`src/rtl/axis_frame_packer.sv`:
```
// axis_frame_packer: serial complex-sample AXI-Stream to BUS_NUM-wide beats.
// Waits for a start-of-frame marker, then packs BUS_NUM consecutive samples
// per output beat and flags the last beat of each FFT_SIZE-sample frame.
// A sample is {re, im}, each DATA_W bits signed, re in the upper half.
module axis_frame_packer #(
   parameter int FFT_SIZE = 8192,
   parameter int BUS_NUM  = 2,
   parameter int DATA_W   = 16,
   parameter int BEAT_AW  = $clog2(FFT_SIZE / BUS_NUM),
   parameter int LANE_AW  = $clog2(BUS_NUM)
) (
   input  logic                                clk,
   input  logic                                rst_n,
   input  logic                                en,
   input  logic                                in_tvalid,
   output logic                                in_tready,
   input  logic                                in_tuser,
   input  logic [2*DATA_W-1:0]                 in_tdata,
   output logic                                out_tvalid,
   input  logic                                out_tready,
   output logic                                out_tlast,
   output logic [BUS_NUM-1:0][2*DATA_W-1:0]    out_tdata,
   output logic [1:0]                          state_o,
   output logic [15:0]                         frame_cnt,
   output logic                                sof_err
);

   localparam int SMP_W = 2 * DATA_W;
   localparam logic [LANE_AW-1:0] LANE_LAST = LANE_AW'(BUS_NUM - 1);
   localparam logic [BEAT_AW-1:0] BEAT_LAST = BEAT_AW'(FFT_SIZE / BUS_NUM - 1);

   typedef enum logic [1:0] {
      ST_IDLE = 2'd0,
      ST_SYNC = 2'd1,
      ST_PACK = 2'd2
   } state_t;

   state_t                          state_q, state_d;
   logic [LANE_AW-1:0]              lane_q, lane_d;
   logic [BEAT_AW-1:0]              beat_q, beat_d;
   logic [BUS_NUM-2:0][SMP_W-1:0]   gather_q, gather_d;
   logic [BUS_NUM-1:0][SMP_W-1:0]   out_data_q, out_data_d;
   logic                            out_valid_q, out_valid_d;
   logic                            out_last_q, out_last_d;
   logic [15:0]                     frame_cnt_q, frame_cnt_d;
   logic                            sof_err_q, sof_err_d;

   logic lane_full;
   logic sof_slot;
   logic hs;
   logic pop;

   assign lane_full = (lane_q == LANE_LAST);
   // Sample 0 of a frame: first lane of the first beat.
   assign sof_slot  = (lane_q == '0) && (beat_q == '0);
   assign hs        = in_tvalid && in_tready;
   assign pop       = out_valid_q && out_tready;

   // Input ready: the closing sample of a beat stalls while the output slot is still occupied.
   always_comb begin
      in_tready = 1'b0;
      case (state_q)
         ST_SYNC: in_tready = 1'b1;
         ST_PACK: in_tready = !(lane_full && out_valid_q && !out_tready);
         default: in_tready = 1'b0;
      endcase
   end

   // Next-state: frame sync, lane gathering, beat emission and status.
   always_comb begin
      state_d     = state_q;
      lane_d      = lane_q;
      beat_d      = beat_q;
      gather_d    = gather_q;
      out_data_d  = out_data_q;
      out_last_d  = out_last_q;
      out_valid_d = pop ? 1'b0 : out_valid_q;
      frame_cnt_d = frame_cnt_q;
      sof_err_d   = 1'b0;

      case (state_q)
         ST_IDLE: begin
            if (en) state_d = ST_SYNC;
         end
         ST_SYNC: begin
            // Dropping en wins over a simultaneous SOF; non-SOF samples are discarded.
            if (!en) begin
               state_d = ST_IDLE;
            end else if (hs && in_tuser) begin
               gather_d[0] = in_tdata;
               lane_d      = LANE_AW'(1);
               beat_d      = '0;
               state_d     = ST_PACK;
            end
         end
         ST_PACK: begin
            if (hs) begin
               // SOF must be present exactly on sample 0; either violation is only flagged.
               sof_err_d = in_tuser ^ sof_slot;
               if (lane_full) begin
                  for (int i = 0; i < BUS_NUM - 1; i++) begin
                     out_data_d[i] = gather_q[i];
                  end
                  out_data_d[BUS_NUM-1] = in_tdata;
                  out_valid_d = 1'b1;
                  out_last_d  = (beat_q == BEAT_LAST);
                  lane_d      = '0;
                  beat_d      = beat_q + BEAT_AW'(1);
                  if (beat_q == BEAT_LAST) begin
                     frame_cnt_d = frame_cnt_q + 16'd1;
                     if (!en) state_d = ST_IDLE;
                  end
               end else begin
                  for (int i = 0; i < BUS_NUM - 1; i++) begin
                     if (lane_q == LANE_AW'(i)) gather_d[i] = in_tdata;
                  end
                  lane_d = lane_q + LANE_AW'(1);
               end
            end
         end
         default: state_d = ST_IDLE;
      endcase
   end

   // State and datapath registers with asynchronous reset.
   always_ff @(posedge clk or negedge rst_n) begin
      if (!rst_n) begin
         state_q     <= ST_IDLE;
         lane_q      <= '0;
         beat_q      <= '0;
         gather_q    <= '0;
         out_data_q  <= '0;
         out_valid_q <= 1'b0;
         out_last_q  <= 1'b0;
         frame_cnt_q <= '0;
         sof_err_q   <= 1'b0;
      end else begin
         state_q     <= state_d;
         lane_q      <= lane_d;
         beat_q      <= beat_d;
         gather_q    <= gather_d;
         out_data_q  <= out_data_d;
         out_valid_q <= out_valid_d;
         out_last_q  <= out_last_d;
         frame_cnt_q <= frame_cnt_d;
         sof_err_q   <= sof_err_d;
      end
   end

   assign out_tvalid = out_valid_q;
   assign out_tlast  = out_last_q;
   assign out_tdata  = out_data_q;
   assign state_o    = state_q;
   assign frame_cnt  = frame_cnt_q;
   assign sof_err    = sof_err_q;

endmodule

```
`config.mk`:
```
export PLATFORM = asap7
export DESIGN_NAME = axis_frame_packer
export DESIGN_NICKNAME = d
export VERILOG_FILES = /design/src/rtl/axis_frame_packer.sv
export SDC_FILE = /design/constraint.sdc
export NUM_CORES = 1
export LEC_CHECK = 0
export ABC_AREA = 1
export BUFFER_PORTS_ARGS = -buffer_cell BUFx4_ASAP7_75t_R
export CAP_MARGIN = 10
export CORE_MARGIN = 1.5
export CORE_UTILIZATION = 30
export CORNER = TC
export DETAILED_ROUTE_END_ITERATION = 12
export PLACE_DENSITY = 0.62
export SLEW_MARGIN = 20
export SYNTH_ARGS = -nofsm -noshare
export SYNTH_HDL_FRONTEND = slang
export SYNTH_SLANG_ARGS = --single-unit
```
`constraint.sdc`:
```
# times in ps, capacitances in fF
create_clock -name clk -period 395 [get_ports clk]
set_clock_uncertainty 20 [all_clocks]
set_input_delay 19.75 -clock clk [delete_from_list [all_inputs] [get_ports clk]]
set_output_delay 19.75 -clock clk [all_outputs]
set_load 2 [all_outputs]
```
==> results of run 1 <==
-- timing repair --
action | CTS | global route
endpoints found under the setup margin | 0 | 0
hold buffers | 181 | 0
hold endpoints to repair | 137 | 0
-- layout by cell type, fill, tap and decap left out --
master	count
INVx2	3
BUFx6f	3
NAND2x2	2
NAND3x2	2
XOR2x2	16
BUFx3	8
BUFx4	124
OR4x1	3
INVx3	7
AOI22x1	1
OAI21x1	38
OR3x1	1
INVx1	101
DFFASRHQNx1	130
OAI22x1	1
BUFx10	20
INVx5	2
NOR3x1	2
NOR2x2	3
AND4x1	3
AO21x1	104
NAND2x1	31
AOI21x1	9
XNOR2x2	1
BUFx8	2
AND3x1	6
OR3x2	1
NOR2x1	121
BUFx2	180
INVx4	4
TIEHIx1	130
OA21x2	2
NAND3x1	6
AND2x2	2
-- cell families after synthesis --
family                    Yosys count  synth area share
buffers and inverters             134            0.0829
and+or+nand+nor                   183             0.189
AOI/OAI and AO/OA                 155             0.164
DFF                               130             0.535
xor gates and xnor gates           17            0.0296
other                               1          0.000475
-- area by class of cell --
type	instances	area [sq um]
clock buffers	21	4.16
clock inverters	11	0.904
fillers	1422	171
inverters	106	4.75
multi-input cells	355	35.2
flip-flops and latches	130	49.3
well taps	128	3.73
tie cells	130	5.69
repair buffers	316	27.2
-- per-stage QoR --
step                hold WS (ps)  cell area (sq um)
finish                      11.2                131
global route                8.56                131
CTS                         7.78                131
detailed placement          19.9                113
global placement            20.0                113
floorplan                  -21.4               97.8
-- per-layer routing --
layer	vias to the layer above	GRT usage	routed length, um
M6	0	0	0
M4	82	0.0263	175
M3	317	0.115	958
M2	3704	0.129	769
M7	-	0	0
M5	2	0.0179	70
M1	2663	-	-
-- state kept, by name, indices dropped and copies added, names as in the netlist --
signal / cells
lane_full: 1
state_o: 2
beat_q: 12
out_tlast: 1
out_tvalid: 1
frame_cnt: 16
sof_err: 1
out_tdata: 64
gather_q: 32
-- final timing paths --
check / start / end / slack, ps / cells past startpoint
worst min register to register: beat_q[8] / beat_q[8] / 37 / 1
max in group asynchronous: rst_n / gather_q[19] / 259 / 6
worst min-delay path: out_tready / out_tvalid / 11 / 7
min in group asynchronous: rst_n / frame_cnt[10] / 12 / 6
worst max-delay path: state_o[0] / out_tdata[40] / 21 / 8
worst max register to register: state_o[0] / out_tdata[40] / 21 / 8
-- power by group through the flow --
stage	registers (mW)	logic, mW	clock network, mW
after floorplan	0.688	0.587	0
after global placement	0.697	0.802	0
after detailed placement	0.697	0.805	0
after CTS	0.691	0.903	0.403
after global routing	0.701	0.951	0.416
final	0.691	0.899	0.396
-- critical path, delay by kind of cell (launching register included) --
kind / cells / cell delay [ps]
AND/OR/NAND/NOR: 4 / 130
flip-flops: 1 / 78
buffers and inverters: 3 / 70
AO/OA/AOI/OAI: 1 / 21
==> impl_metrics.toml, run 1 <==
[outcome]
status = "finished clean"

[logic_synthesis]
yosysTopAreaCell = "DFFASRHQNx1"
synth_top_cell_area_share = 0.535
netlist_instances = 620
ys_ff_latch = 130
synth-seq-area-share = 0.535
syn_area_sq_um = 92.2
synth_most_common_cell = "DFFASRHQNx1"
yosys_warnings = 1
synth_area_per_cell_sq_um = 0.149
synth.top_cells.by_area = "DFFASRHQNx1 53%, NOR2x1 11%, AO21x1 9.9%, OAI21x1 4.8%, INVx1 4.8%"
synth-main-ff-cell = "DFFASRHQNx1"
synth_common_cells = "130 x DFFASRHQNx1, 121 x NOR2x1, 104 x AO21x1, 101 x INVx1, 38 x OAI21x1"
synthDistinctLibCells = 31
synthArstFlopShare = 1.00

[cts]
htreeDepth = 4
numCtsBuffers = 17
cts_tree = "built"
clock_sinks = 130
clockRootBuffer = "BUFx4"
cts_buffer_depth = 2
clk_latency_ps = 84
clk_pin_slew_worst_paths_ps = 16
cts_setup_buffers = 0

[timing]
setup_viol = 0
final-hold-violation-count = 0
min_period_ps = 374
rsz0062_at_grt = "false"
finalMaxSlewViolations = 0
max_freq_mhz = 2680
tightest_slew_ps = 209
layout_setup_ws_ps = 21.4
post-route-period-util = 0.946
tns_ps = 0
relSlewSlack = 0.346

[placement]
post-place-ws_ps = 48.4
dp_hpwl_um = 1290
gp_congestion = 0.531
portBuffers = 123
placed_cells = 984

[critical_path]
arrival_ps = 417
slowest_delay_ps = 78
path_class = "register to register"
slowest_stage = "DFFASRHQNx1"
worstSetupStartpointType = "register"
crit_required_ps = 439
path_max_fanout = 46
critical-path-top-cell-by-count = "NOR2x2"
cp-end-kind = "register"
path_cells = "INVx4 > NOR2x2 > NAND3x2 > NOR2x2 > BUFx6f > NOR2x1 > AO21x1 > BUFx2"

[power]
cellInternalPower_mw = 1.28
ir_worst_vdd_mv = 4.09
cellLeakagePower_nw = 94.3
power.share.clock = 0.200
p_seq_frac = 0.348
switchingPower_uw = 709
p_total_mw = 1.99
netSwitchingFraction = 0.357
p_per_area_mw_per_mm2 = 15200
p_comb_frac = 0.453

[routing]
postRouteAntennaNets = 0
first_pass_iters = 3
via_per_inst = 5.65
drt_wl_total_um = 1970
drc_errors = 0
num_vias = 6768
drt-initial-drc-count = 202
routedWlPerCell_um = 1.65

[final_layout]
diodes = 0
finalNetCount = 1094
syn_to_final_growth_pct = 42.0
utilization = 0.433
layoutNonFillerInstCount = 1197
drive_gt1_frac = 0.357

[floorplanning]
core_area_sq_um = 302
initial_core_util = 0.305
ios = 124
dieArea_sq_um = 421
num_rows = 64
die_w_um = 20.5
die_h_um = 20.5

[grt]
grt_pass1_wl_um = 3270
overflow = 0
grtUsageTotal = 0.0589
grt_max_degree = 66
first_global_vias = 6428

[min_path]
holdCritPathClass = "primary input to register"

[flow_run]
cap_violations = 0
Power figures use the tool's default switching activity.
==> run 2, diff against run 1 <==
--- a/config.mk
+++ b/config.mk
@@ -8,11 +8,12 @@
 export ABC_AREA = 1
 export BUFFER_PORTS_ARGS = -buffer_cell BUFx4_ASAP7_75t_R
 export CAP_MARGIN = 10
-export CORE_MARGIN = 1.5
+export CORE_MARGIN = 2
 export CORE_UTILIZATION = 30
 export CORNER = TC
 export DETAILED_ROUTE_END_ITERATION = 12
 export PLACE_DENSITY = 0.62
+export SKIP_CTS_REPAIR_TIMING = 1
 export SLEW_MARGIN = 20
 export SYNTH_ARGS = -nofsm -noshare
 export SYNTH_HDL_FRONTEND = slang
==> run 2 against run 1 <==
Effect of this change:
- fmax fell by 2.1%
- combinational power is 0.7% higher
- sequential share of layout area fell by 0.096 points
- first-iteration DRC count grew 8.4%
- design area rose by 0.26%
- routed wire length rose by 4.1%
- via count decreased by 1.5%
- worst setup slack worse by 8.1 ps
- die area rose by 10%
- sequential power is essentially flat
- critical path depth is the same
- largest cell class unchanged
- largest power group unchanged
==> impl_metrics.toml, run 2 (synthesized netlist as in run 1, its figures left out) <==
[outcome]
status = "finished clean"

[final_layout]
final_cell_mix = "176 x BUFx2, 130 x DFFASRHQNx1, 130 x TIEHIx1"
drive_gt1_frac = 0.353
seqCellArea_sq_um = 49.3
mostFrequentLayoutCell = "BUFx2"
syn_to_final_growth_pct = 42.4
fillers = 1456
finalInstanceArea_sq_um = 131
multi_input_area_sq_um = 35.2
finalNetCount = 1088
diodes = 0
largest_reg_flops = 64

[routing]
top_layer = "M5"
via_per_inst = 5.60
first_pass_iters = 3
drc_errors = 0
m3WireLength_um = 965
wl_m2_um = 808
routedWlPerCell_um = 1.73
num_vias = 6668
drt-initial-drc-count = 219
postRouteAntennaNets = 0
drt_wl_total_um = 2060
routed-wl-m4_um = 219

[critical_path]
worstSetupStartpointType = "register"
timing.rr.end = "out_tdata[45]"
reg2reg_slack_ps = 13
path_max_fanout = 48
r2r_start = "state_o[0]"
cp-end-kind = "register"
crit_required_ps = 441
ff2ff_path_depth = 8
path_class = "register to register"
arrival_ps = 428

[placement]
placed_area_sq_um = 113
gp_congestion = 0.530
portBuffers = 123
dp_hpwl_um = 1380

[min_path]
hold_end = "out_tvalid"
holdCritPathClass = "primary input to register"
hold_depth = 7
min-delay-start = "out_tready"

[power]
switchingPower_uw = 704
p_seq_frac = 0.347
p_comb_frac = 0.454
netSwitchingFraction = 0.353
cellInternalPower_mw = 1.29
power.share.clock = 0.199
ir_worst_vdd_mv = 4.64
p_total_mw = 1.99
cellLeakagePower_nw = 95.9
p_per_area_mw_per_mm2 = 15200

[floorplanning]
ios = 124
core_area_sq_um = 301
die_h_um = 21.5
die_w_um = 21.5
initial_core_util = 0.306
dieArea_sq_um = 463
num_rows = 64

[cts]
numCtsBuffers = 17
clk_pin_slew_worst_paths_ps = 16
cts_tree = "built"
clk_latency_ps = 84
htreeDepth = 4
clockRootBuffer = "BUFx4"
cts_buffer_depth = 2
clock_sinks = 130

[timing]
max_freq_mhz = 2620
relSlewSlack = 0.470
final-hold-violation-count = 0
min_period_ps = 382
post-route-period-util = 0.966
tns_ps = 0
tightest_slew_ps = 169
setup_viol = 0
finalMaxSlewViolations = 0
rsz0062_at_grt = "false"

[grt]
grt_max_degree = 65
overflow = 0
grtUsageTotal = 0.0515
grt_pass1_wl_um = 3030
first_global_vias = 5532

[flow_run]
cap_violations = 0
-- run 2: power groups by stage --
stage / clock network (mW) / registers [mW] / logic [mW]
floorplan: 0 / 0.688 / 0.587
global placement: 0 / 0.698 / 0.814
detailed placement: 0 / 0.699 / 0.817
CTS: 0.407 / 0.693 / 0.820
global route: 0.417 / 0.702 / 0.959
finish: 0.398 / 0.691 / 0.905
-- run 2: area by class of cell --
class | count | area share
well taps | 128 | 0.0284
multi-input cells | 355 | 0.268
clock buffers | 24 | 0.0339
clock inverters | 7 | 0.00433
inverters | 106 | 0.0362
flip-flops and latches | 130 | 0.376
tie cells | 130 | 0.0433
repair buffers | 310 | 0.210
-- run 2: worst max path at each step --
stage,start,end,slack (ps),depth (start not counted)
global route,state_o[0],out_tdata[45],0.2,8
CTS,state_o[0],out_tdata[21],37,8
global placement,state_o[0],out_tdata[30],45,8
detailed placement,state_o[0],out_tdata[21],43,8
finish,state_o[0],out_tdata[45],13,8
floorplan,lane_full,frame_cnt[14],65,8
-- run 2: worst max-delay path, stage by stage (launching register included) --
cell	delay [ps]
DFFASRHQNx1	78
INVx4	16
NOR2x2	29
NAND3x2	44
NOR2x2	29
BUFx6f	31
NOR2x1	24
AO21x1	21
BUFx2	19
-- run 2: through the flow --
step / hold WS (ps) / setup WS (ps) / util / cells
6_report: 11.0 / 13.3 / 0.435 / 1190
5_1_grt: 7.43 / 0.173 / 0.435 / 1190
4_1_cts: -73.1 / 37.4 / 0.391 / 1014
3_5_place_dp: 20.7 / 43.4 / 0.375 / 983
3_3_place_gp: 20.1 / 45.4 / 0.375 / 983
2_1_floorplan: -21.4 / 65.3 / - / 749
-- run 2: metal layers --
metal  GRT usage  up-vias
M4        0.0304       79
M3        0.0939      288
M2         0.115     3651
M6             0        0
M1             -     2650
M7             0        -
M5        0.0146        0
==> run 3, diff against run 2 <==
--- a/config.mk
+++ b/config.mk
@@ -9,10 +9,10 @@
 export BUFFER_PORTS_ARGS = -buffer_cell BUFx4_ASAP7_75t_R
 export CAP_MARGIN = 10
 export CORE_MARGIN = 2
-export CORE_UTILIZATION = 30
+export CORE_UTILIZATION = 40
 export CORNER = TC
 export DETAILED_ROUTE_END_ITERATION = 12
-export PLACE_DENSITY = 0.62
+export PLACE_DENSITY = 0.74
 export SKIP_CTS_REPAIR_TIMING = 1
 export SLEW_MARGIN = 20
 export SYNTH_ARGS = -nofsm -noshare
==> run 3 against run 2 <==
Effect of this change:
- flip-flop and latch count unchanged
- total power increased by 0.64%
- clock power increased by 2%
- critical path depth unchanged
- sequential power about the same
- via count increased by 4.4%
- routed wire length decreased by 0.34%
- critical endpoint is now out_tdata[60]
- largest cell class unchanged
- largest power group unchanged
==> impl_metrics.toml, run 3 (synthesized netlist as in run 1, its figures left out) <==
[timing]
rsz0062_at_grt = "false"
setup_viol = 0
post-route-period-util = 0.977
min_period_ps = 386
finalMaxSlewViolations = 0
max_freq_mhz = 2590
relSlewSlack = 0.489
layout_setup_ws_ps = 9.20
hold_slack_ps = 9.64
tightest_slew_ps = 163
tns_ps = 0
final-hold-violation-count = 0

[final_layout]
mostFrequentLayoutCell = "BUFx2"
final_cell_mix = "181 x BUFx2, 130 x DFFASRHQNx1, 130 x TIEHIx1"
utilization = 0.586
diodes = 0
layoutNonFillerInstCount = 1180
finalNetCount = 1095
syn_to_final_growth_pct = 42.8
fillers = 1061
drive_gt1_frac = 0.358
finalInstanceArea_sq_um = 132
largest_reg_flops = 64

[power]
p_per_area_mw_per_mm2 = 15200
p_total_mw = 2.01
ir_worst_vdd_mv = 4.19
cellLeakagePower_nw = 94.6

[cts]
clockRootBuffer = "BUFx4"
clk_pin_slew_worst_paths_ps = 16
clock_sinks = 130
cts_tree = "built"
htreeDepth = 4
numCtsBuffers = 17
clk_latency_ps = 86
cts_buffer_depth = 2

[critical_path]
critical-path-top-cell-by-count = "NOR2x2"
path_max_fanout = 53
cp-end-kind = "register"
path_cells = "INVx4 > NOR2x2 > NAND3x2 > NOR2x2 > BUFx6f > NOR2x1 > AO21x1 > BUFx2"
worstSetupStartpointType = "register"
slowest_delay_ps = 78
arrival_ps = 430
slowest_stage = "DFFASRHQNx1"
path_class = "register to register"
crit_required_ps = 439

[floorplanning]
initial_core_util = 0.410
ios = 124
dieArea_sq_um = 368
die_h_um = 19.2
core_area_sq_um = 225
die_w_um = 19.2
num_rows = 55

[routing]
drt-initial-drc-count = 147
drt_wl_total_um = 2050
postRouteAntennaNets = 0
via_per_inst = 5.90
num_vias = 6962
first_pass_iters = 4
routedWlPerCell_um = 1.74
drc_errors = 0

[placement]
gp_congestion = 0.558
placed_cells = 966
portBuffers = 123
placed_area_sq_um = 112
post-place-ws_ps = 46.9
dp_hpwl_um = 1320

[grt]
gr-max-usage-layer = "M2"
grtUsageTotal = 0.0601
overflow = 0
grt_max_degree = 70
use_m2 = 0.131
use_m4 = 0.0348
first_global_vias = 5440
grt_pass1_wl_um = 2870
m3_usage = 0.112

[min_path]
holdCritPathClass = "primary input to register"

[outcome]
status = "finished clean"

[flow_run]
cap_violations = 0
-- run 3: report_power, final --
part / internal (mW) / switching [mW] / total, mW
Combinational: 0.469 / 0.441 / 0.910
Sequential: 0.580 / 0.112 / 0.692
Clock: 0.217 / 0.187 / 0.405
Total: 1.27 / 0.740 / 2.01
-- run 3: layer usage --
layer / vias up / wire [um]
M1: 2665 / -
M3: 452 / 1020
M2: 3746 / 698
M7: - / 0
M5: 0 / 80
M6: 0 / 0
M4: 99 / 248
-- run 3: area by class of cell --
class | instances | area, sq um | share of cell area
flip-flops and latches | 130 | 49.3 | 0.374
clock inverters | 13 | 2.46 | 0.0187
multi-input cells | 355 | 35.2 | 0.267
inverters | 106 | 4.75 | 0.0361
well taps | 110 | 3.21 | 0.0244
clock buffers | 19 | 3.75 | 0.0285
tie cells | 130 | 5.69 | 0.0432
repair buffers | 317 | 27.3 | 0.207
-- run 3: worst max-delay path, delay by kind of cell, from the launching register on --
kind / cells / cell delay, ps
AO/OA/AOI/OAI: 1 / 21
buffers and inverters: 3 / 68
flip-flops: 1 / 78
AND/OR/NAND/NOR: 4 / 130
-- run 3: worst paths after layout --
check | start | to | slack [ps] | cells after the start
max | state_o[0] | out_tdata[60] | 9 | 8
max reg2reg | state_o[0] | out_tdata[60] | 9 | 8
max in group asynchronous | rst_n | sof_err | 284 | 6
min reg2reg | beat_q[8] | beat_q[8] | 36 | 1
min in group asynchronous | rst_n | out_tdata[52] | 13 | 6
min | in_tvalid | state_o[1] | 10 | 8
